Note: the PDK is modified. The flow below ran on ASAP7 with modified .lib files, in which the cells' delays, pin capacitances and power were randomly rescaled. The results are therefore not those of the original ASAP7. The other PDK files (.lef, .gds, wire RC) are unchanged.

<file path="config.mk">
export PLATFORM = asap7
export DESIGN_NAME = fft_stage_sequencer
export DESIGN_NICKNAME = d
export VERILOG_FILES = /design/src/rtl/fft_pkg.sv /design/src/rtl/fft_seq_delay_line.sv /design/src/rtl/fft_stage_sequencer.sv
export SDC_FILE = /design/constraint.sdc
export NUM_CORES = 1
export LEC_CHECK = 0
export BUFFER_PORTS_ARGS = -buffer_cell BUFx2_ASAP7_75t_R
export CAP_MARGIN = 25
export CELL_PAD_IN_SITES_DETAIL_PLACEMENT = 1
export CELL_PAD_IN_SITES_GLOBAL_PLACEMENT = 1
export CORE_MARGIN = 1.5
export CORE_UTILIZATION = 30
export CORNER = TC
export DETAILED_ROUTE_END_ITERATION = 8
export GPL_ROUTABILITY_DRIVEN = 0
export HOLD_SLACK_MARGIN = 15.0
export PLACE_DENSITY_LB_ADDON = 0.1
export REMOVE_ABC_BUFFERS = 1
export SETUP_SLACK_MARGIN = 15.0
export SKIP_LAST_GASP = 1
export SLEW_MARGIN = 30
export SYNTH_ARGS = -nofsm -noshare
export SYNTH_HDL_FRONTEND = slang
export SYNTH_SLANG_ARGS = --single-unit
export TC_NLDM_LIB_FILES = /design/modified/asap7sc7p5t_AO_RVT_TT_nldm_211120.lib /design/modified/asap7sc7p5t_INVBUF_RVT_TT_nldm_220122.lib /design/modified/asap7sc7p5t_OA_RVT_TT_nldm_211120.lib /design/modified/asap7sc7p5t_SIMPLE_RVT_TT_nldm_211120.lib /design/modified/asap7sc7p5t_SEQ_RVT_TT_nldm_220123.lib
</file>
<file path="constraint.sdc">
# times in ps, capacitances in fF
create_clock -name clk -period 210 [get_ports clk]
set_input_delay 0 -clock clk [delete_from_list [all_inputs] [get_ports clk]]
set_output_delay 0 -clock clk [all_outputs]
set_load 3 [all_outputs]
</file>
<file path="src/rtl/fft_pkg.sv">
// Shared types and constants for the 32-point radix-2 DIT FFT sequencer.
// Also holds the butterfly address helper used by the issue logic.
package fft_pkg;

    localparam int N_POINTS = 32;
    localparam int LOG2_N   = 5;
    localparam int TW_W     = 16;
    localparam int N_BFLY   = N_POINTS / 2;

    typedef logic [LOG2_N-1:0] fft_addr_t;
    typedef logic [LOG2_N-2:0] fft_bfly_t;

    typedef enum logic [1:0] {
        IDLE  = 2'd0,
        ISSUE = 2'd1,
        DRAIN = 2'd2,
        DONE  = 2'd3
    } fft_seq_state_t;

    typedef struct packed {
        fft_addr_t a;
        fft_addr_t b;
        fft_addr_t tw;
    } fft_bfly_addr_t;

    // Operand pair and forward twiddle index of butterfly j in stage s.
    // The top operand is the group base (grp * 2 * span) plus the position
    // inside the group; the bottom operand sits one span above it.
    function automatic fft_bfly_addr_t fft_bfly_addr(input logic [2:0] s, input fft_bfly_t j);
        fft_addr_t      span;
        fft_addr_t      jx;
        fft_addr_t      pos;
        fft_addr_t      grp;
        fft_bfly_addr_t res;
        jx      = {1'b0, j};
        span    = fft_addr_t'(1'b1) << s;
        pos     = jx & (span - fft_addr_t'(1'b1));
        grp     = jx >> s;
        res.a   = (grp << (s + 3'd1)) | pos;
        res.b   = res.a + span;
        res.tw  = pos << (3'(LOG2_N - 1) - s);
        return res;
    endfunction

endpackage

</file>
<file path="src/rtl/fft_seq_delay_line.sv">
// Fixed-latency replay of {rd_en, rd_addr_a, rd_addr_b} so that write-back
// addresses line up with the butterfly datapath output. Never stalls.
module fft_seq_delay_line
    import fft_pkg::*;
#(
    parameter int DEPTH = 3
)
(
    input  logic      clk,
    input  logic      rst,
    input  logic      i_vld,
    input  fft_addr_t i_addr_a,
    input  fft_addr_t i_addr_b,
    output logic      o_vld,
    output fft_addr_t o_addr_a,
    output fft_addr_t o_addr_b
);

    logic      r_vld    [DEPTH];
    fft_addr_t r_addr_a [DEPTH];
    fft_addr_t r_addr_b [DEPTH];

    // Shift every cycle; reset wipes in-flight entries so no stale write-back escapes.
    always_ff @(posedge clk or posedge rst) begin
        if (rst) begin
            for (int i = 0; i < DEPTH; i++) begin
                r_vld[i]    <= 1'b0;
                r_addr_a[i] <= '0;
                r_addr_b[i] <= '0;
            end
        end else begin
            r_vld[0]    <= i_vld;
            r_addr_a[0] <= i_addr_a;
            r_addr_b[0] <= i_addr_b;
            for (int i = 1; i < DEPTH; i++) begin
                r_vld[i]    <= r_vld[i-1];
                r_addr_a[i] <= r_addr_a[i-1];
                r_addr_b[i] <= r_addr_b[i-1];
            end
        end
    end

    assign o_vld    = r_vld[DEPTH-1];
    assign o_addr_a = r_addr_a[DEPTH-1];
    assign o_addr_b = r_addr_b[DEPTH-1];

endmodule

</file>
<file path="src/rtl/fft_stage_sequencer.sv">
// Address/control sequencer for an in-place 32-point radix-2 DIT FFT
// (data pre-loaded in bit-reversed order). Walks 5 stages x 16 butterflies,
// issues operand reads and twiddle indices, replays write-back addresses
// after BFLY_LATENCY cycles and drains the pipeline between stages.
// Optional feature macro: FFT_SEQ_INVERSE_EN (adds i_inverse, conjugated twiddles).
module fft_stage_sequencer
    import fft_pkg::*;
#(
    parameter int BFLY_LATENCY = 3
)
(
    input  logic                clk,
    input  logic                rst,
    input  logic                i_start,
    input  logic                i_hold,
`ifdef FFT_SEQ_INVERSE_EN
    input  logic                i_inverse,
`endif
    output logic                o_busy,
    output logic                o_done,
    output logic                o_rd_en,
    output logic [LOG2_N-1:0]   o_rd_addr_a,
    output logic [LOG2_N-1:0]   o_rd_addr_b,
    output logic [LOG2_N-1:0]   o_tw_idx,
    output logic [2:0]          o_stage,
    output logic                o_wr_en,
    output logic [LOG2_N-1:0]   o_wr_addr_a,
    output logic [LOG2_N-1:0]   o_wr_addr_b
);

    localparam logic [2:0] LAST_STAGE = 3'(LOG2_N - 1);
    localparam fft_bfly_t  LAST_BFLY  = fft_bfly_t'(N_BFLY - 1);
    localparam logic [7:0] DRAIN_LAST = 8'(BFLY_LATENCY - 1);

    fft_seq_state_t r_state;
    logic [2:0]     r_stage;
    fft_bfly_t      r_bfly;
    logic [7:0]     r_drain_cnt;
    logic           r_busy;
    logic           r_done;
    logic           r_rd_en;
    fft_addr_t      r_rd_addr_a;
    fft_addr_t      r_rd_addr_b;
    fft_addr_t      r_tw_idx;
`ifdef FFT_SEQ_INVERSE_EN
    logic           r_inverse;
`endif

    fft_bfly_addr_t w_addr;
    fft_addr_t      w_tw;

    assign w_addr = fft_bfly_addr(r_stage, r_bfly);

    // Select forward twiddle or its conjugate (N - k) mod N; k = 0 stays 0.
    always_comb begin
        w_tw = w_addr.tw;
`ifdef FFT_SEQ_INVERSE_EN
        if (r_inverse) begin
            w_tw = fft_addr_t'(1'b0) - w_addr.tw;
        end else begin
            w_tw = w_addr.tw;
        end
`endif
    end

    // Main sequencer FSM: issue, drain, done handshake; all outputs registered.
    always_ff @(posedge clk or posedge rst) begin
        if (rst) begin
            r_state     <= IDLE;
            r_stage     <= 3'd0;
            r_bfly      <= '0;
            r_drain_cnt <= 8'd0;
            r_busy      <= 1'b0;
            r_done      <= 1'b0;
            r_rd_en     <= 1'b0;
            r_rd_addr_a <= '0;
            r_rd_addr_b <= '0;
            r_tw_idx    <= '0;
`ifdef FFT_SEQ_INVERSE_EN
            r_inverse   <= 1'b0;
`endif
        end else begin
            r_busy <= (r_state == ISSUE) || (r_state == DRAIN);
            r_done <= (r_state == DONE);
            case (r_state)
                IDLE: begin
                    r_rd_en <= 1'b0;
                    if (i_start) begin
                        r_state     <= ISSUE;
                        r_stage     <= 3'd0;
                        r_bfly      <= '0;
                        r_drain_cnt <= 8'd0;
`ifdef FFT_SEQ_INVERSE_EN
                        r_inverse   <= i_inverse;
`endif
                    end else begin
                        r_state <= IDLE;
                    end
                end
                ISSUE: begin
                    if (i_hold) begin
                        // Stall: no read this cycle, counter frozen.
                        r_rd_en <= 1'b0;
                    end else begin
                        r_rd_en     <= 1'b1;
                        r_rd_addr_a <= w_addr.a;
                        r_rd_addr_b <= w_addr.b;
                        r_tw_idx    <= w_tw;
                        if (r_bfly == LAST_BFLY) begin
                            r_state     <= DRAIN;
                            r_bfly      <= '0;
                            r_drain_cnt <= 8'd0;
                        end else begin
                            r_bfly <= r_bfly + fft_bfly_t'(1'b1);
                        end
                    end
                end
                DRAIN: begin
                    // Wait until the stage's last write-back has been issued
                    // so the next stage never reads a stale operand.
                    r_rd_en <= 1'b0;
                    if (r_drain_cnt == DRAIN_LAST) begin
                        r_drain_cnt <= 8'd0;
                        if (r_stage == LAST_STAGE) begin
                            r_state <= DONE;
                        end else begin
                            r_state <= ISSUE;
                            r_stage <= r_stage + 3'd1;
                        end
                    end else begin
                        r_drain_cnt <= r_drain_cnt + 8'd1;
                    end
                end
                DONE: begin
                    r_rd_en <= 1'b0;
                    r_state <= IDLE;
                end
                default: begin
                    r_rd_en <= 1'b0;
                    r_state <= IDLE;
                end
            endcase
        end
    end

    fft_seq_delay_line #(
        .DEPTH    (BFLY_LATENCY)
    ) u_delay (
        .clk      (clk),
        .rst      (rst),
        .i_vld    (r_rd_en),
        .i_addr_a (r_rd_addr_a),
        .i_addr_b (r_rd_addr_b),
        .o_vld    (o_wr_en),
        .o_addr_a (o_wr_addr_a),
        .o_addr_b (o_wr_addr_b)
    );

    assign o_busy      = r_busy;
    assign o_done      = r_done;
    assign o_rd_en     = r_rd_en;
    assign o_rd_addr_a = r_rd_addr_a;
    assign o_rd_addr_b = r_rd_addr_b;
    assign o_tw_idx    = r_tw_idx;
    assign o_stage     = r_stage;

endmodule

</file>
<file path="asap7_excerpts/config.mk">
# From asap7/config.mk (excerpt)
# The design's config.mk overrides what is set with ?=.
export DONT_USE_CELLS          = *x1p*_ASAP7* *xp*_ASAP7*
export DONT_USE_CELLS          += SDF* ICG*
export IO_PLACER_H             ?= M4
export IO_PLACER_V             ?= M5
export PLACE_DENSITY ?= 0.60
export MIN_ROUTING_LAYER       ?= M2
export MIN_CLK_ROUTING_LAYER   ?= M4
export MAX_ROUTING_LAYER       ?= M7
</file>
<file path="asap7_excerpts/tech.lef">
# From asap7/lef/asap7_tech_1x_201209.lef (excerpt)
LAYER M2
  TYPE ROUTING ;
  DIRECTION HORIZONTAL ;
  WIDTH 0.018 ;
  PITCH 0.045 0.036 ;
END M2
LAYER M3
  TYPE ROUTING ;
  DIRECTION VERTICAL ;
  PITCH 0.036 ;
  WIDTH 0.018 ;
END M3
LAYER M4
  TYPE ROUTING ;
  DIRECTION HORIZONTAL ;
  PITCH 0.048 ;
  WIDTH 0.024 ;
END M4
LAYER M5
  TYPE ROUTING ;
  DIRECTION VERTICAL ;
  PITCH 0.048 ;
  WIDTH 0.024 ;
END M5
LAYER M6
  TYPE ROUTING ;
  DIRECTION HORIZONTAL ;
  PITCH 0.064 ;
  WIDTH 0.032 ;
END M6
LAYER M7
  TYPE ROUTING ;
  DIRECTION VERTICAL ;
  PITCH 0.064 ;
  WIDTH 0.032 ;
  TYPE ROUTING ;
  DIRECTION VERTICAL ;
END M7
# From asap7/lef/asap7sc7p5t_28_R_1x_220121a.lef (excerpt)
SITE asap7sc7p5t
  CLASS CORE ;
  SIZE 0.054 BY 0.270 ;
END asap7sc7p5t
</file>
<file path="asap7_excerpts/setRC.tcl">
# From asap7/setRC.tcl (excerpt)
# kohm/um and fF/um, for estimates until the routed wires are extracted.
set_layer_rc -layer M2 -resistance 4.62311E-02 -capacitance 1.84542E-01
set_layer_rc -layer M3 -resistance 3.63251E-02 -capacitance 1.53955E-01
set_layer_rc -layer M4 -resistance 2.03083E-02 -capacitance 1.89434E-01
set_layer_rc -layer M5 -resistance 1.93005E-02 -capacitance 1.71593E-01
set_layer_rc -layer M6 -resistance 1.18619E-02 -capacitance 1.76146E-01
set_layer_rc -layer M7 -resistance 1.25311E-02 -capacitance 1.47030E-01
set_wire_rc -signal -resistance 3.23151E-02 -capacitance 1.73323E-01
set_wire_rc -clock -resistance 5.13971E-02 -capacitance 1.44549E-01
</file>
<file path="asap7_excerpts/modified/cells.lib">
/* modified .lib: these are not the original PDK's values */
/* Excerpt of the modified library that the flow read. Cells: for some kinds of gate, the type with
   the most instances after synthesis (run 1). It also covers part of the worst setup path after
   layout (run 1). Some of that path's arcs have their delay table, with only the index points near
   the path's slews and loads. Of an arc's conditions, only those that set its delay on the path are
   kept. The other tables are samples, cut to their first index points. Units and nominal
   conditions, the same in each file, are given once. Everything else is left out. */
/* /design/modified/asap7sc7p5t_AO_RVT_TT_nldm_211120.lib (modified) */
library (asap7sc7p5t_AO_RVT_TT_nldm_211120) {
  delay_model : table_lookup;
  capacitive_load_unit (1,ff);
  leakage_power_unit : "1pW";
  time_unit : "1ps";
  voltage_unit : "1V";
  nom_voltage : 0.7;
  lu_table_template (delay_template_7x7_x1) {
    variable_1 : input_net_transition;
    variable_2 : total_output_net_capacitance;
  }
  cell (AO21x2_ASAP7_75t_R) {
    area : 0.10206;
    pin (Y) {
      direction : output;
      function : "(A1 * A2) + (B)";
      timing () {
        related_pin : "B";
        timing_sense : positive_unate;
        timing_type : combinational;
        when : "(!A1 * A2)";
        cell_fall (delay_template_7x7_x1) {
          index_1 ("10, 20");
          index_2 ("1.44, 2.88");
          values ( \
            "17.3092, 19.5731", \
            "18.9731, 21.2526" \
          );
        }
      }
    }
    pin (A1) {
      direction : input;
      capacitance : 0.767748;
    }
    pin (A2) {
      direction : input;
      capacitance : 0.789084;
    }
    pin (B) {
      direction : input;
      capacitance : 0.789975;
    }
  }
  cell (AOI211x1_ASAP7_75t_R) {
    area : 0.17496;
    pin (Y) {
      direction : output;
      function : "(!A1 * !B * !C) + (!A2 * !B * !C)";
      timing () {
        related_pin : "A1";
        timing_sense : negative_unate;
        timing_type : combinational;
        cell_fall (delay_template_7x7_x1) {
          index_1 ("10, 20");
          index_2 ("0.72, 1.44");
          values ( \
            "10.0667, 12.8549", \
            "11.5877, 14.382" \
          );
        }
      }
    }
    pin (A1) {
      direction : input;
      capacitance : 1.13347;
    }
    pin (A2) {
      direction : input;
      capacitance : 1.24898;
    }
    pin (B) {
      direction : input;
      capacitance : 1.21533;
    }
    pin (C) {
      direction : input;
      capacitance : 1.33058;
    }
  }
  cell (AOI21x1_ASAP7_75t_R) {
    area : 0.11664;
    leakage_power () {
      value : 171.395;
    }
    pin (Y) {
      direction : output;
      function : "(!A1 * !B) + (!A2 * !B)";
    }
    pin (A1) {
      direction : input;
      capacitance : 1.53528;
    }
    pin (A2) {
      direction : input;
      capacitance : 1.32934;
    }
    pin (B) {
      direction : input;
      capacitance : 1.56543;
    }
  }
}
/* /design/modified/asap7sc7p5t_INVBUF_RVT_TT_nldm_220122.lib (modified) */
library (asap7sc7p5t_INVBUF_RVT_TT_nldm_211120) {
  lu_table_template (delay_template_7x7_x1) {
    variable_1 : input_net_transition;
    variable_2 : total_output_net_capacitance;
  }
  power_lut_template (power_template_7x7_x1) {
    variable_1 : input_transition_time;
    variable_2 : total_output_net_capacitance;
  }
  cell (BUFx2_ASAP7_75t_R) {
    area : 0.0729;
    leakage_power () {
      value : 113.234;
    }
    pin (Y) {
      direction : output;
      function : "A";
      internal_power () {
        related_pin : "A";
        rise_power (power_template_7x7_x1) {
          index_1 ("5, 10, 20");
          index_2 ("1.44, 2.88, 5.76");
          values ( \
            "0.135559, 0.142041, 0.147895", \
            "0.132715, 0.13866, 0.145289", \
            "0.126798, 0.130592, 0.134849" \
          );
        }
      }
    }
    pin (A) {
      direction : input;
      capacitance : 0.726619;
    }
  }
  cell (BUFx3_ASAP7_75t_R) {
    area : 0.08748;
    pin (Y) {
      direction : output;
      function : "A";
      timing () {
        related_pin : "A";
        timing_sense : positive_unate;
        timing_type : combinational;
        cell_rise (delay_template_7x7_x1) {
          index_1 ("40, 80, 160");
          index_2 ("1.44, 2.88");
          values ( \
            "24.0895, 26.3849", \
            "30.7223, 33.1426", \
            "39.4282, 42.1335" \
          );
        }
      }
    }
    pin (A) {
      direction : input;
      capacitance : 0.856242;
    }
  }
  cell (INVx1_ASAP7_75t_R) {
    area : 0.04374;
    leakage_power () {
      value : 69.576;
    }
    pin (Y) {
      direction : output;
      function : "!A";
      timing () {
        related_pin : "A";
        timing_sense : negative_unate;
        timing_type : combinational;
        cell_rise (delay_template_7x7_x1) {
          index_1 ("5, 10");
          index_2 ("0.72, 1.44");
          values ( \
            "4.42058, 6.2984", \
            "5.56759, 7.43418" \
          );
        }
      }
      internal_power () {
        related_pin : "A";
        rise_power (power_template_7x7_x1) {
          index_1 ("5, 10, 20");
          index_2 ("0.72, 1.44, 2.88");
          values ( \
            "0.161696, 0.165927, 0.168785", \
            "0.154595, 0.158587, 0.159809", \
            "0.152105, 0.154628, 0.159644" \
          );
        }
      }
    }
    pin (A) {
      direction : input;
      capacitance : 0.700519;
    }
  }
}
/* /design/modified/asap7sc7p5t_OA_RVT_TT_nldm_211120.lib (modified) */
library (asap7sc7p5t_OA_RVT_TT_nldm_211120) {
  lu_table_template (delay_template_7x7_x1) {
    variable_1 : input_net_transition;
    variable_2 : total_output_net_capacitance;
  }
  cell (OA21x2_ASAP7_75t_R) {
    area : 0.10206;
    leakage_power () {
      value : 170.709;
    }
    pin (Y) {
      direction : output;
      function : "(A1 * B) + (A2 * B)";
      timing () {
        related_pin : "A1";
        timing_sense : positive_unate;
        timing_type : combinational;
        cell_rise (delay_template_7x7_x1) {
          index_1 ("5, 10, 20");
          index_2 ("1.44, 2.88, 5.76");
          values ( \
            "19.7728, 23.2299, 29.2303", \
            "21.1985, 24.6533, 30.6463", \
            "24.3016, 27.704, 33.7075" \
          );
        }
      }
    }
    pin (A1) {
      direction : input;
      capacitance : 0.687808;
    }
    pin (A2) {
      direction : input;
      capacitance : 0.725265;
    }
    pin (B) {
      direction : input;
      capacitance : 0.710091;
    }
  }
}
/* /design/modified/asap7sc7p5t_SIMPLE_RVT_TT_nldm_211120.lib (modified) */
library (asap7sc7p5t_SIMPLE_RVT_TT_nldm_211120) {
  lu_table_template (delay_template_7x7_x1) {
    variable_1 : input_net_transition;
    variable_2 : total_output_net_capacitance;
  }
  cell (AND3x1_ASAP7_75t_R) {
    area : 0.08748;
    leakage_power () {
      value : 131.996;
    }
    pin (Y) {
      direction : output;
      function : "(A * B * C)";
    }
    pin (A) {
      direction : input;
      capacitance : 0.902325;
    }
    pin (B) {
      direction : input;
      capacitance : 0.846113;
    }
    pin (C) {
      direction : input;
      capacitance : 0.845004;
    }
  }
  cell (AND4x2_ASAP7_75t_R) {
    area : 0.11664;
    pin (Y) {
      direction : output;
      function : "(A * B * C * D)";
      timing () {
        related_pin : "A";
        timing_sense : positive_unate;
        timing_type : combinational;
        cell_rise (delay_template_7x7_x1) {
          index_1 ("20, 40");
          index_2 ("1.44, 2.88, 5.76");
          values ( \
            "40.7024, 46.0187, 54.6024", \
            "47.293, 52.5615, 61.1229" \
          );
        }
      }
    }
    pin (A) {
      direction : input;
      capacitance : 0.908976;
    }
    pin (B) {
      direction : input;
      capacitance : 0.843267;
    }
    pin (C) {
      direction : input;
      capacitance : 0.839485;
    }
    pin (D) {
      direction : input;
      capacitance : 0.865698;
    }
  }
  cell (NAND2x1_ASAP7_75t_R) {
    area : 0.08748;
    leakage_power () {
      value : 70.2513;
    }
    pin (Y) {
      direction : output;
      function : "(!A) + (!B)";
      timing () {
        related_pin : "A";
        timing_sense : negative_unate;
        timing_type : combinational;
        cell_rise (delay_template_7x7_x1) {
          index_1 ("5, 10");
          index_2 ("0.72, 1.44, 2.88");
          values ( \
            "8.40545, 10.8065, 15.4895", \
            "9.79493, 12.2747, 16.9421" \
          );
        }
      }
    }
    pin (A) {
      direction : input;
      capacitance : 1.46547;
    }
    pin (B) {
      direction : input;
      capacitance : 1.46569;
    }
  }
  cell (NOR2x1_ASAP7_75t_R) {
    area : 0.08748;
    leakage_power () {
      value : 123.915;
    }
    pin (Y) {
      direction : output;
      function : "(!A * !B)";
      timing () {
        related_pin : "A";
        timing_sense : negative_unate;
        timing_type : combinational;
        cell_rise (delay_template_7x7_x1) {
          index_1 ("5, 10, 20");
          index_2 ("0.72, 1.44");
          values ( \
            "10.9205, 14.2217", \
            "12.6897, 16.017", \
            "15.4987, 19.2011" \
          );
        }
      }
    }
    pin (A) {
      direction : input;
      capacitance : 1.43194;
    }
    pin (B) {
      direction : input;
      capacitance : 1.45457;
    }
  }
  cell (OR2x2_ASAP7_75t_R) {
    area : 0.08748;
    leakage_power () {
      value : 151.688;
    }
    pin (Y) {
      direction : output;
      function : "(A) + (B)";
      timing () {
        related_pin : "A";
        timing_sense : positive_unate;
        timing_type : combinational;
        cell_rise (delay_template_7x7_x1) {
          index_1 ("5, 10");
          index_2 ("1.44, 2.88");
          values ( \
            "11.7748, 13.9218", \
            "12.8975, 15.0547" \
          );
        }
      }
    }
    pin (A) {
      direction : input;
      capacitance : 0.623262;
    }
    pin (B) {
      direction : input;
      capacitance : 0.64054;
    }
  }
  cell (TIEHIx1_ASAP7_75t_R) {
    area : 0.04374;
    leakage_power () {
      value : 1.32402;
    }
    pin (H) {
      direction : output;
      function : "1";
    }
  }
}
/* /design/modified/asap7sc7p5t_SEQ_RVT_TT_nldm_220123.lib (modified) */
library (asap7sc7p5t_SEQ_RVT_TT_nldm_220123) {
  lu_table_template (delay_template_7x7) {
    variable_1 : input_net_transition;
    variable_2 : total_output_net_capacitance;
  }
  power_lut_template (passive_power_template_7x1) {
    variable_1 : input_transition_time;
  }
  cell (DFFASRHQNx1_ASAP7_75t_R) {
    area : 0.37908;
    leakage_power () {
      value : 285.669;
    }
    pin (QN) {
      direction : output;
      function : "IQN";
      timing () {
        related_pin : "CLK";
        timing_sense : non_unate;
        timing_type : rising_edge;
        cell_rise (delay_template_7x7) {
          index_1 ("20, 40, 80");
          index_2 ("0.72, 1.44, 2.88, 5.76");
          values ( \
            "38.8926, 42.4821, 48.3648, 58.0959", \
            "42.7422, 46.3207, 52.2109, 61.9448", \
            "48.1893, 51.7735, 57.6636, 67.3975" \
          );
        }
      }
    }
    pin (CLK) {
      direction : input;
      capacitance : 0.657317;
      internal_power () {
        when : "(!D * !RESETN * !SETN * !QN)";
        rise_power (passive_power_template_7x1) {
          index_1 ("5, 10, 20");
          values ( \
            "0.213611, 0.211286, 0.207382" \
          );
        }
      }
    }
    pin (D) {
      direction : input;
      capacitance : 0.797584;
    }
    pin (RESETN) {
      direction : input;
      capacitance : 1.0505;
    }
    pin (SETN) {
      direction : input;
      capacitance : 1.53282;
    }
    ff (IQN,IQNN) {
      clear : "!SETN";
      clocked_on : "CLK";
      next_state : "!D";
      preset : "!RESETN";
    }
  }
}
</file>
# results with the modified .lib
Word level (Yosys, flattened, before mapping)
Cells that the tools add are included.
- memory bits (read-only): 0
- bits in registers: 68
- logic and storage cells: 75
- memory bits (writable): 0
- output and inout bits: 32
- bits in latches: 0
- memories kept: 0
- multipliers: 0
- div/mod/pow operators: 0
- reduce and logical (&&, ||, !) cells: 11
- bitwise gates (word level): 3
- shift-type cells: 4
- add/subtract/negate cells: 6
- equal/unequal tests: 11
- order comparisons: 0
- mux-type cells: 21
- operator list (cell ; count):
    $mux W8 ; 4
    $pmux W8 S3 ; 1
    $mux W4 ; 3
    $shl A5 B3 Y5 ; 2
    $mux W3 ; 3
    $add A8 B1 Y8 const B ; 1
    $eq A8 B2 Y1 const B ; 1
    $mux W2 ; 4
    $pmux W2 S4 ; 1
    $pmux W4 S2 ; 1
    $reduce_and A4 Y1 ; 2
    $ne A2 B2 Y1 const B ; 3
    $pmux W3 S2 ; 1
    $reduce_and A3 Y1 ; 2
    $add A5 B5 Y5 ; 1
    $and A4 B5 Y5 ; 1
    $or A5 B5 Y5 ; 1
    $shl A1 B3 Y5 const A ; 1
    $shr A4 B3 Y5 ; 1
    $sub A5 B1 Y5 const B ; 1
    $add A4 B1 Y4 const B ; 1
    $eq A2 B2 Y1 const B ; 2
    $eq A4 B4 Y1 const B ; 1
    $ne A2 B1 Y1 const B ; 2
    13 further kinds ; 15

Depth between registers and ports, before layout
Gate-level depths: netlist (run 1).
- word-level depth: 5
- gate-level depth with buffers: 7
- gate-level depth less buffers: 5

Cells and area by module
From an unflattened synthesis (run 1), not the netlist that was laid out.
- cell total of the unflattened synthesis: 282
- area, all modules: 43.682 um2
- modules (own cells, without submodules) (module ; seq. area each (um2) ; area an instance (um2) ; times used ; cells an instance):
    fft_stage_sequencer ; 12.889 ; 28.416 ; 1 ; 204
    fft_seq_delay_line ; 12.510 ; 15.265 ; 1 ; 78

Worst setup path before layout (run 1)
OpenSTA, ideal clock, no wires.
- path kind: register -> register
- start point: register r_drain_cnt[5]
- end point: register r_stage[0] (netlist: o_stage[0])
- arrival time: 207.8 ps
- stages on the path, launching flop included: 5
- library setup time: 12.7 ps
- required time: 197.3 ps
- path buffers: 0
- slack: -10.5 ps
- cell sequence: DFFASRHQNx1 AND4x2 AND5x2 AND2x4 AO21x2
- longest elaborated chain between the ends: 3
- ends and longest elaborated chain (element ; line ; text):
    start, declared ; fft_stage_sequencer.sv:38 ; logic [7:0] r_drain_cnt;
    start signal, assigned ; fft_stage_sequencer.sv:131 ; r_drain_cnt <= r_drain_cnt + 8'd1;
    $eq A8 B2 Y1 ; fft_stage_sequencer.sv:122 ; if (r_drain_cnt == DRAIN_LAST) begin
    $ne A2 B1 Y1 (no source line) ; n/a ;
    $reduce_and A4 Y1 (no source line) ; n/a ;
    end signal, assigned ; fft_stage_sequencer.sv:128 ; r_stage <= r_stage + 3'd1;
    end, declared ; fft_stage_sequencer.sv:36 ; logic [2:0] r_stage;
No other way between the ends.
A chain may end at the register's enable or synchronous reset.

Worst setup path after layout (run 1)
- start point: register r_drain_cnt[5]
- end point: register r_stage[2] (netlist: o_stage[2])
The elaborated chain is that of the path after synthesis.

Cells and area after synthesis (run 1), for the excerpt's cell types
- cells by type (cell ; count ; area (um2)):
    DFFASRHQNx1 ; 67 ; 25.398
    INVx1 ; 61 ; 2.668
    BUFx2 ; 18 ; 1.312
    OA21x2 ; 12 ; 1.225
    AND3x1 ; 10 ; 0.875
    OR2x2 ; 10 ; 0.875
    AOI21x1 ; 9 ; 1.050
    NOR2x1 ; 8 ; 0.700
    NAND2x1 ; 7 ; 0.612
    BUFx3 ; 5 ; 0.437
    AOI211x1 ; 3 ; 0.525
    AO21x2 ; 3 ; 0.306
    AND4x2 ; 1 ; 0.117
    TIEHIx1 ; 1 ; 0.044
    types not in the excerpt (21) ; 66 ; 7.407
    all cells ; 281 ; 43.550

Cell delays on the worst setup path of the routed design (run 1)
Extracted parasitics: loads include the wires, and delays are computed at the effective capacitance, not at the whole load.
- path kind: register -> register
- launch clock arrival: 63.6 ps
- arc by arc (cell ; pins ; edge in and out ; input wire delay (ps) ; input slew (ps) ; fanout ; load capacitance (fF) ; arc delay (ps)):
    DFFASRHQNx1 ; CLK->QN ; rise->rise ; 0.0 ; 25.8 ; 2 ; 2.35 ; 47.2
    AND4x2 ; A->Y ; rise->rise ; 0.3 ; 24.3 ; 1 ; 1.84 ; 43.5
    AND5x2 ; A->Y ; rise->rise ; 0.3 ; 21.0 ; 5 ; 7.41 ; 53.9
    BUFx3 ; A->Y ; rise->rise ; 1.0 ; 49.2 ; 2 ; 2.40 ; 27.1
    AOI211x1 ; A1->Y ; rise->fall ; 0.1 ; 11.9 ; 1 ; 0.91 ; 11.1
    AO21x2 ; B->Y ; fall->fall ; 0.1 ; 15.7 ; 1 ; 0.96 ; 17.5
- arrival time: 265.8 ps
- required time: 268.8 ps
- slack: 2.9 ps

# results with the modified .lib
==> results of run 1 <==
==> worst max-delay path, stage by stage, from the launching register on <==
cell and delay (ps):
DFFASRHQNx1 47, AND4x2 43, AND5x2 54, BUFx3 27
AOI211x1 11, AO21x2 17
==> through the flow <==
step | hold WS (ps) | setup WS [ps] | power (uW)
after floorplan | 11.6 | -53.6 | 282
after global placement | 24.1 | -9.90 | 291
after detailed placement | 24.6 | -13.1 | 292
after CTS | 19.9 | 2.20 | 533
after global routing | 18.6 | -1.98 | 550
final | 16.3 | 2.94 | 525
==> placed cells by master, fill, tap and decap left out, drive strengths merged, types with 3 or more instances in the layout <==
| cell | instances |
|---|---|
| AND2 | 7 |
| AND3 | 10 |
| AO21 | 8 |
| AO22 | 3 |
| AO32 | 6 |
| AOI21 | 9 |
| AOI211 | 3 |
| AOI22 | 4 |
| BUF | 89 |
| DFFASRHQN | 67 |
| INV | 69 |
| NAND2 | 8 |
| NOR2 | 9 |
| OA21 | 12 |
| OA211 | 4 |
| OAI21 | 10 |
| OR2 | 10 |
| OR3 | 10 |
| OR4 | 4 |
| TIEHI | 67 |
==> metal layers <==
metal	track usage	wire length, um	vias to the layer above
M1	-	-	1087
M2	0.108	362	1606
M3	0.0935	403	79
M4	0.0126	34	29
M5	0.0205	28	0
M6	0	0	0
M7	0	0	-
==> what timing repair did <==
action | 4_1_cts | 5_1_grt
endpoints found under the hold margin | 95 | 0
hold buffers | 12 | 0
pin swaps | 5 | 1
resized for setup | 1 | 3
gates cloned | 0 | 0
setup buffers | 6 | 5
endpoints found under the setup margin | 15 | 12
==> report_power, final <==
| part | total (uW) | switching, uW | internal [uW] |
|---|---|---|---|
| Combinational | 48.5 | 37.2 | 11.3 |
| Clock | 238 | 167 | 71.0 |
| Sequential | 239 | 2.48 | 236 |
| Total | 525 | 206 | 318 |
==> path summary, 6_finish.rpt <==
path,from,endpoint,slack (ps),depth (start not counted)
max,r_drain_cnt[5]$_DFFE_PP0P_,o_stage[2]$_DFFE_PP0P_,3,5
min,rst,u_delay.o_addr_b[0]$_DFF_PP0_,16,6
max reg2reg,r_drain_cnt[5]$_DFFE_PP0P_,o_stage[2]$_DFFE_PP0P_,3,5
min reg2reg,u_delay.r_addr_b[14]$_DFF_PP0_,u_delay.r_addr_b[9]$_DFF_PP0_,30,1
max in group asynchronous,rst,o_stage[2]$_DFFE_PP0P_,148,6
min in group clk,i_hold,o_rd_en$_DFF_PP0_,24,6
==> cell type report <==
class	instances	area, um^2	area share
timing repair buffer	80	6.63	0.120
clock inverter	6	0.365	0.00660
clock buffer	9	0.919	0.0166
tie	68	2.97	0.0539
tap	88	2.57	0.0465
inverter	63	2.81	0.0510
multi-input combinational	125	13.5	0.245
sequential	67	25.4	0.460
==> flip-flops by register name (all words and copies together) (netlist names) <==
register,count
o_busy,1
o_done,1
o_rd_addr_a,5
o_rd_addr_b,5
o_rd_en,1
o_stage,3
o_tw_idx,4
r_bfly,4
r_drain_cnt,8
r_state,2
u_delay.o_addr_a,5
u_delay.o_addr_b,5
u_delay.o_vld,1
u_delay.r_addr_a,10
u_delay.r_addr_b,10
u_delay.r_vld,2
==> cell families after synthesis <==
kind of cell           Yosys count
other                            2
AND/OR/NAND/NOR                 62
buffers and inverters           87
flip-flops                      67
AO/OA/AOI/OAI                   63
==> impl_metrics.yaml, run 1 <==
layout:
  syn_to_final_growth_pct: 26.8
  fin_util: 0.388
  fin_cells: 506
  antenna_cells: 0
  drive_gt1_frac: 0.337
  final_area_um2: 55.2
  num-fill-cells: 867
  fin_nets: 418
flow_run:
  max-cap-violations: 0
sta:
  final_max_slew_viol_count: 0
  setup_viol: 0
  fmax_ghz: 4.83
  period_share: 0.986
  worstMarginPinSlew_ps: 99.1
  max-slew-margin-rel: 0.690
  hold_viol_final: 0
  fin_skew_ps: 4.61
  final.min_clock_period_ps: 207
  rsz0062_at_grt: "yes"
  setup_tns_ps: 0
critical_path:
  cp-end-kind: "register"
  start_kind: "register"
  crit_fanout: 5
  worstPathRequired_ps: 269
  worst_ep_arrival_time_ps: 266
  critical_path_class: "register to register"
synth:
  avgSynthCellArea_um2: 0.155
  syn-instance-count: 281
  yosys_warnings: 1
  netlist_top_cells_count: "67 x DFFASRHQNx1, 61 x INVx1, 18 x BUFx2, 12 x OA21x2"
  synth_most_common_cell: "DFFASRHQNx1"
  synth-compound-area-share: 0.171
  synth_top_area_frac: 0.583
  yosys.area_share.adder: 0
  async_flop_share: 1.00
  synth.distinct_cells: 35
  yosysTopAreaCell: "DFFASRHQNx1"
  netlist_area_um2: 43.6
  synth_xor_area_frac: 0
  ys.flop_type: "DFFASRHQNx1"
  synth_seq_cells: 67
  yosys-top-cells-area: "DFFASRHQNx1 58%, INVx1 6.1%, BUFx2 3.0%, OA21x2 2.8%, OAI21x1 2.7%"
  ys_seq_area_frac: 0.583
  synth-simple-area-share: 0.137
  synth_comb_area_leader: "compound AO/OA/AOI/OAI gates"
die:
  fp-row-count: 44
  die_w_um: 15.0
  coreArea_um2: 142
  io_pins: 36
  die_y_um: 15.0
  start_util: 0.306
  die-area_um2: 226
clock_network:
  clockBufferDepth: 2
  htreeDepth: 3
  path_clk_slew_ps: 26
  cts_root_buf: "BUFx4"
  cts_tree: "done"
  cts_inserted_buffers: 9
  clock_sinks: 67
  worstSkewPairLatency_ps: 64
detailed_routing:
  vias: 2801
  viasPerCell: 5.54
  ant_nets: 0
  first_pass_iters: 3
  wl_um: 828
  wire_per_inst_um: 1.64
  drt-initial-drc-count: 88
  drc: 0
hold_path:
  hold_path_class: "primary input to async pin"
placed_design:
  io_buffers: 34
  placed_area_um2: 51.7
  hpwl_um: 607
  place_inst: 468
run_status:
  outcome: "finished clean"
pwr:
  power_leakage_uw: 0.0470
  irDropWorstVdd_mv: 2.62
  p_per_area_nw_per_um2: 9510
grt:
  grt_pass1_wl_um: 1380
  grt_max_degree: 33
  grt_usage: 0.0480
  grt.overflow.total: 0
  grt_pass1_vias: 2683
Note: power is estimated with default switching activity, not from simulation.
==> run 2, diff against run 1 <==
PLACE_DENSITY = 0.65   (was default)
PLACE_DENSITY_LB_ADDON = default   (was 0.1)
SYNTH_HIERARCHICAL = 1   (was default)
SYNTH_MINIMUM_KEEP_SIZE = 0   (was default)
# results with the modified .lib
==> impl_metrics.yaml, run 2 <==
run_status:
  outcome: "finished, violations left"
  violations: "negative setup slack"
sta:
  worstMarginPinSlew_ps: 183
  fin_skew_ps: 5.36
  setup_ws_ps: -5.72
  fmax_ghz: 4.64
  setup_viol: 2
  final_max_slew_viol_count: 0
  rsz0062_at_grt: "yes"
  max-slew-margin-rel: 0.428
  period_share: 1.03
  hold_viol_final: 0
  final.min_clock_period_ps: 216
grt:
  grt_usage: 0.0451
  grt_pass1_wl_um: 1300
  grt_pass1_vias: 2729
  grt_max_degree: 35
  grt.overflow.total: 0
layout:
  drive_gt1_frac: 0.381
  layout_common_cells: "67 x DFFASRHQNx1, 67 x TIEHIx1, 44 x BUFx2"
  fin_cells: 500
  reg.largest.list: "u_delay/r_addr_a: 10 flops, u_delay/r_addr_b: 10 flops, r_drain_cnt: 8 flops"
  syn_to_final_growth_pct: 25.6
  fin_nets: 411
  antenna_cells: 0
  final_area_um2: 54.9
placed_design:
  io_buffers: 34
  placed_area_um2: 51.8
  hpwl_um: 588
  place_inst: 466
critical_path:
  crit_buf_inv: 0
  setup.worst_path.start: "r_drain_cnt[2]$_DFFE_PP0P_"
  crit_top_cell: "AND4x1"
  slowest_stage: "AND5x2"
  worstPathRequired_ps: 261
  critical_path_class: "register to register"
  crit_cells: 4
  endpoint: "o_stage[2]$_DFFE_PP0P_"
  start_kind: "register"
  path_delay_family: "simple AND/OR/NAND/NOR gates"
  r2r_cells: 4
  cp_slowest_stage_delay_ps: 54
  crit_fanout: 5
  reg2reg_to: "o_stage[2]$_DFFE_PP0P_"
  cp_cell_sequence: "AND4x1 -> AND5x2 -> AND4x1 -> AO21x2"
  worst_ep_arrival_time_ps: 266
  reg2reg_slack_ps: -6
  cp-end-kind: "register"
  timing.rr.start: "r_drain_cnt[2]$_DFFE_PP0P_"
synth:
  yosysTopAreaCell: "DFFASRHQNx1"
  netlist_top_cells_count: "67 x DFFASRHQNx1, 36 x INVx2, 33 x INVx1, 17 x BUFx2, 14 x OR3x1"
  ys_seq_area_frac: 0.581
  synth.distinct_cells: 35
  async_flop_share: 1.00
  avgSynthCellArea_um2: 0.155
  synth_top_area_frac: 0.581
  synth_seq_cells: 67
  synth_most_common_cell: "DFFASRHQNx1"
  netlist_area_um2: 43.7
  yosys_warnings: 33
  syn-instance-count: 282
  yosys-top-cells-area: "DFFASRHQNx1 58%, INVx2 4.8%, INVx1 3.3%, BUFx2 2.8%, OR3x1 2.8%"
  ys.flop_type: "DFFASRHQNx1"
pwr:
  power_leakage_uw: 0.0409
  p_per_area_nw_per_um2: 22500
  irDropWorstVdd_mv: 4.77
clock_network:
  cts_root_buf: "BUFx4"
  cts_inserted_buffers: 9
  htreeDepth: 3
  clockBufferDepth: 2
  worstSkewPairLatency_ps: 64
  path_clk_slew_ps: 26
  cts_tree: "done"
  clock_sinks: 67
flow_run:
  max-cap-violations: 0
detailed_routing:
  wl_um: 785
  wire_per_inst_um: 1.57
  drt-initial-drc-count: 63
  ant_nets: 0
  first_pass_iters: 2
  vias: 2726
  drc: 0
  viasPerCell: 5.45
die:
  die_w_um: 15.1
  coreArea_um2: 143
  fp-row-count: 44
  die-area_um2: 227
  io_pins: 36
  start_util: 0.305
  die_y_um: 15.1
hold_path:
  hold_path_class: "primary input to async pin"
-- run 2: changes by cell type in the layout (fill, tap and decap cells not counted), moves of 4 or more --
| cell | delta |
|---|---|
| AO21x1 | +8 |
| AO221x1 | +4 |
| BUFx3 | -5 |
| INVx1 | -27 |
| INVx2 | +32 |
| OA21x2 | -4 |
| OR2x2 | -4 |
| OR3x1 | +4 |
-- run 2: layout make-up --
class                           instances  area, um^2
Clock buffer                            9       0.919
Inverter                               69        3.54
Fill cell                             862        88.2
Clock inverter                          7       0.510
Timing Repair Buffer                   71        5.86
Multi-Input combinational cell        121        13.1
Sequential cell                        67        25.4
Tap cell                               88        2.57
Tie cell                               68        2.97
-- run 2: worst min path at each step --
stage | start | to
after CTS | i_hold | r_bfly[0]$_DFFE_PP0P_
after floorplan | rst | u_delay/o_addr_a[0]$_DFF_PP0_
after global routing | i_hold | r_bfly[0]$_DFFE_PP0P_
after global placement | u_delay/r_addr_b[7]$_DFF_PP0_ | u_delay/o_addr_b[2]$_DFF_PP0_
after detailed placement | u_delay/r_addr_a[13]$_DFF_PP0_ | u_delay/r_addr_a[8]$_DFF_PP0_
final | rst | o_rd_en$_DFF_PP0_
-- run 2: per-stage QoR --
step           setup slack (ps)   util  power [uW]  TNS [ps]  hold WS, ps
5_1_grt                   -9.80  0.384        1290     -27.3         17.4
3_3_place_gp              -8.09  0.362         974     -16.2         33.3
2_1_floorplan             -53.5      -         845      -589         17.8
3_5_place_dp              -11.3  0.362         981     -33.7         33.5
6_report                  -5.72  0.384        1230     -6.48         17.8
4_1_cts                   -8.13  0.379        1250     -16.6         17.2
-- run 2: cells by family (layout without fill, tap and decap cells) --
group                     Yosys count  in the layout  share of synthesized area
AOI/OAI and AO/OA                  59             59                      0.157
xor gates and xnor gates            1              1                    0.00367
buffers and inverters              91            156                      0.119
DFF                                67             67                      0.581
other                               3             68                    0.00300
and+or+nand+nor                    61             61                      0.136
-- run 2: worst register-to-register path: stages (launching register included) --
cell	delay, ps
DFFASRHQNx1	51
AND4x1	44
AND5x2	54
AND4x1	41
AO21x2	12
-- run 2: timing repair --
| action | 4_1_cts | 5_1_grt |
|---|---|---|
| setup buffers | 3 | 5 |
| pin swaps | 5 | 3 |
| gates resized for setup | 0 | 3 |
| setup endpoints to repair | 9 | 11 |
| hold endpoints to repair | 97 | 0 |
| hold buffers | 10 | 0 |
-- run 2: per-layer routing --
| metal | vias to the layer above | part of all wire | track usage | wire length, um |
|---|---|---|---|---|
| M7 | - | 0 | 0 | 0 |
| M6 | 0 | 0 | 0 | 0 |
| M5 | 0 | 0.033 | 0.0196 | 26 |
| M4 | 27 | 0.054 | 0.0146 | 42 |
| M3 | 80 | 0.52 | 0.0938 | 410 |
| M2 | 1550 | 0.39 | 0.0915 | 305 |
| M1 | 1069 | - | - | - |
-- run 2: power breakdown --
part | switching [uW] | internal, uW | total, uW
registers | 89.4 | 407 | 496
clock network | 177 | 76.8 | 254
logic | 304 | 180 | 484
==> run 3, diff against run 2 <==
ABC_AREA = 1   (was default)
BUFFER_PORTS_ARGS = -buffer_cell BUFx3_ASAP7_75t_R   (was -buffer_cell BUFx2_ASAP7_75t_R)
# results with the modified .lib
==> impl_metrics.yaml, run 3 <==
run_status:
  outcome: "finished clean"
detailed_routing:
  wl_um: 851
  drt-initial-drc-count: 58
  vias: 3004
  viasPerCell: 5.47
  wire_per_inst_um: 1.55
  first_pass_iters: 2
  ant_nets: 0
  drc: 0
sta:
  max-slew-margin-rel: 0.585
  worstMarginPinSlew_ps: 133
  fin_skew_ps: 4.82
  fmax_ghz: 5.23
  rsz0062_at_grt: "yes"
  period_share: 0.911
  setup_viol: 0
  final_max_slew_viol_count: 0
  hold_viol_final: 0
  hold-worst-slack_ps: 20.2
  final.min_clock_period_ps: 191
die:
  fp-row-count: 45
  die-area_um2: 237
  die_y_um: 15.4
  io_pins: 36
  start_util: 0.307
  die_w_um: 15.4
  coreArea_um2: 150
grt:
  grt_pass1_wl_um: 1420
  grt_max_degree: 34
  grt_pass1_vias: 2923
  grt.overflow.total: 0
  grt_usage: 0.0459
synth:
  netlist_area_um2: 46.1
  avgSynthCellArea_um2: 0.138
  synth_most_common_cell: "DFFASRHQNx1"
  yosys_warnings: 33
  yosys-top-cells-area: "DFFASRHQNx1 55%, INVx1 6.3%, NAND2x1 5.7%, AOI21x1 5.6%, INVx2 4.6%"
  synth.distinct_cells: 29
  synth_top_area_frac: 0.551
  async_flop_share: 1.00
  netlist_top_cells_count: "67 x DFFASRHQNx1, 66 x INVx1, 36 x INVx2, 30 x NAND2x1, 22 x AOI21x1"
  syn-instance-count: 333
  synth_seq_cells: 67
  yosysTopAreaCell: "DFFASRHQNx1"
  ys.flop_type: "DFFASRHQNx1"
  ys_seq_area_frac: 0.551
placed_design:
  placed_area_um2: 54.5
  io_buffers: 34
  hpwl_um: 651
clock_network:
  clock_sinks: 67
  clockBufferDepth: 2
  path_clk_slew_ps: 25
  cts_root_buf: "BUFx4"
  cts_inserted_buffers: 9
  htreeDepth: 3
  cts_tree: "done"
  worstSkewPairLatency_ps: 64
hold_path:
  hold_path_class: "primary input to register"
pwr:
  p_per_area_nw_per_um2: 27700
  fin_total_pwr_uw: 1580
  power_leakage_uw: 0.0418
  irDropWorstVdd_mv: 4.86
critical_path:
  reg2reg_slack_ps: 19
  cp-end-kind: "register"
  crit_fanout: 13
  worstPathRequired_ps: 261
  critical_path_class: "register to register"
  worst_ep_arrival_time_ps: 242
  start_kind: "register"
layout:
  reg.largest.list: "u_delay/r_addr_a: 10 flops, u_delay/r_addr_b: 10 flops, r_drain_cnt: 8 flops"
  syn_to_final_growth_pct: 24.3
  final_area_um2: 57.3
  layout_common_cells: "67 x INVx1, 67 x DFFASRHQNx1, 67 x TIEHIx1"
  drive_gt1_frac: 0.307
  fin_nets: 458
  antenna_cells: 0
flow_run:
  max-cap-violations: 0
run 3: path summary, 6_finish.rpt:
path,startpoint,endpoint,depth (start not counted)
worst max register to register,r_state[1]$_DFFE_PP0P_,o_rd_addr_a[2]$_DFFE_PP0P_,7
max in group asynchronous,rst,u_delay/r_addr_b[14]$_DFF_PP0_,6
worst min-delay path,i_start,r_bfly[2]$_DFFE_PP0P_,7
min in group asynchronous,rst,u_delay/r_addr_b[10]$_DFF_PP0_,6
worst max-delay path,r_state[1]$_DFFE_PP0P_,o_rd_addr_a[2]$_DFFE_PP0P_,7
worst min register to register,u_delay/r_addr_a[11]$_DFF_PP0_,u_delay/r_addr_a[6]$_DFF_PP0_,1
run 3: layout make-up:
| cell class | instances | area [um^2] |
|---|---|---|
| Clock inverter | 7 | 0.510 |
| Tap cell | 90 | 2.62 |
| Timing Repair Buffer | 64 | 5.83 |
| Inverter | 105 | 5.25 |
| Multi-Input combinational cell | 139 | 13.8 |
| Clock buffer | 9 | 0.919 |
| Tie cell | 68 | 2.97 |
| Sequential cell | 67 | 25.4 |
| Fill cell | 942 | 93.0 |
run 3: cell families (layout without fill, tap and decap cells):
| group | count (synthesis) | count (layout) | share of synthesized area |
|---|---|---|---|
| compound gates | 70 | 70 | 0.164 |
| flops | 67 | 67 | 0.551 |
| simple gates | 69 | 69 | 0.134 |
| buf+inv | 124 | 185 | 0.148 |
| other cells | 3 | 68 | 0.00285 |
run 3: layer usage:
layer,global-route usage,routed length (um)
M7,0,0
M4,0.0151,44
M6,0,0
M2,0.0989,348
M5,0.0165,22
M3,0.0929,436
run 3: stage by stage:
step | TNS (ps) | instances | setup slack, ps | utilization
floorplan | -387 | 379 | -45.8 | -
global placement | 0 | 517 | 15.3 | 0.363
detailed placement | 0 | 517 | 12.1 | 0.363
CTS | 0 | 545 | 17.2 | 0.378
global route | 0 | 549 | 14.8 | 0.381
finish | 0 | 549 | 18.7 | 0.381
run 3: worst max-delay path, cell delays in order (launching register included):
cell and delay, ps:
DFFASRHQNx1 50, INVx3 12, OR3x2 34, BUFx12f 25, BUFx3 26, NAND2x1 10, INVx1 8, AOI21x1 8
run 3: timing repair:
action                                  4_1_cts  5_1_grt
pin swaps                                     0        0
setup buffers                                 1        3
hold buffers                                 11        1
gates resized for setup                       1        1
endpoints found under the setup margin        7        4
endpoints found under the hold margin        96        1
run 3: where the power goes:
part           switching, uW  total, uW  internal [uW]
clock                    179        257           77.3
combinational            507        802            294
sequential               110        525            416
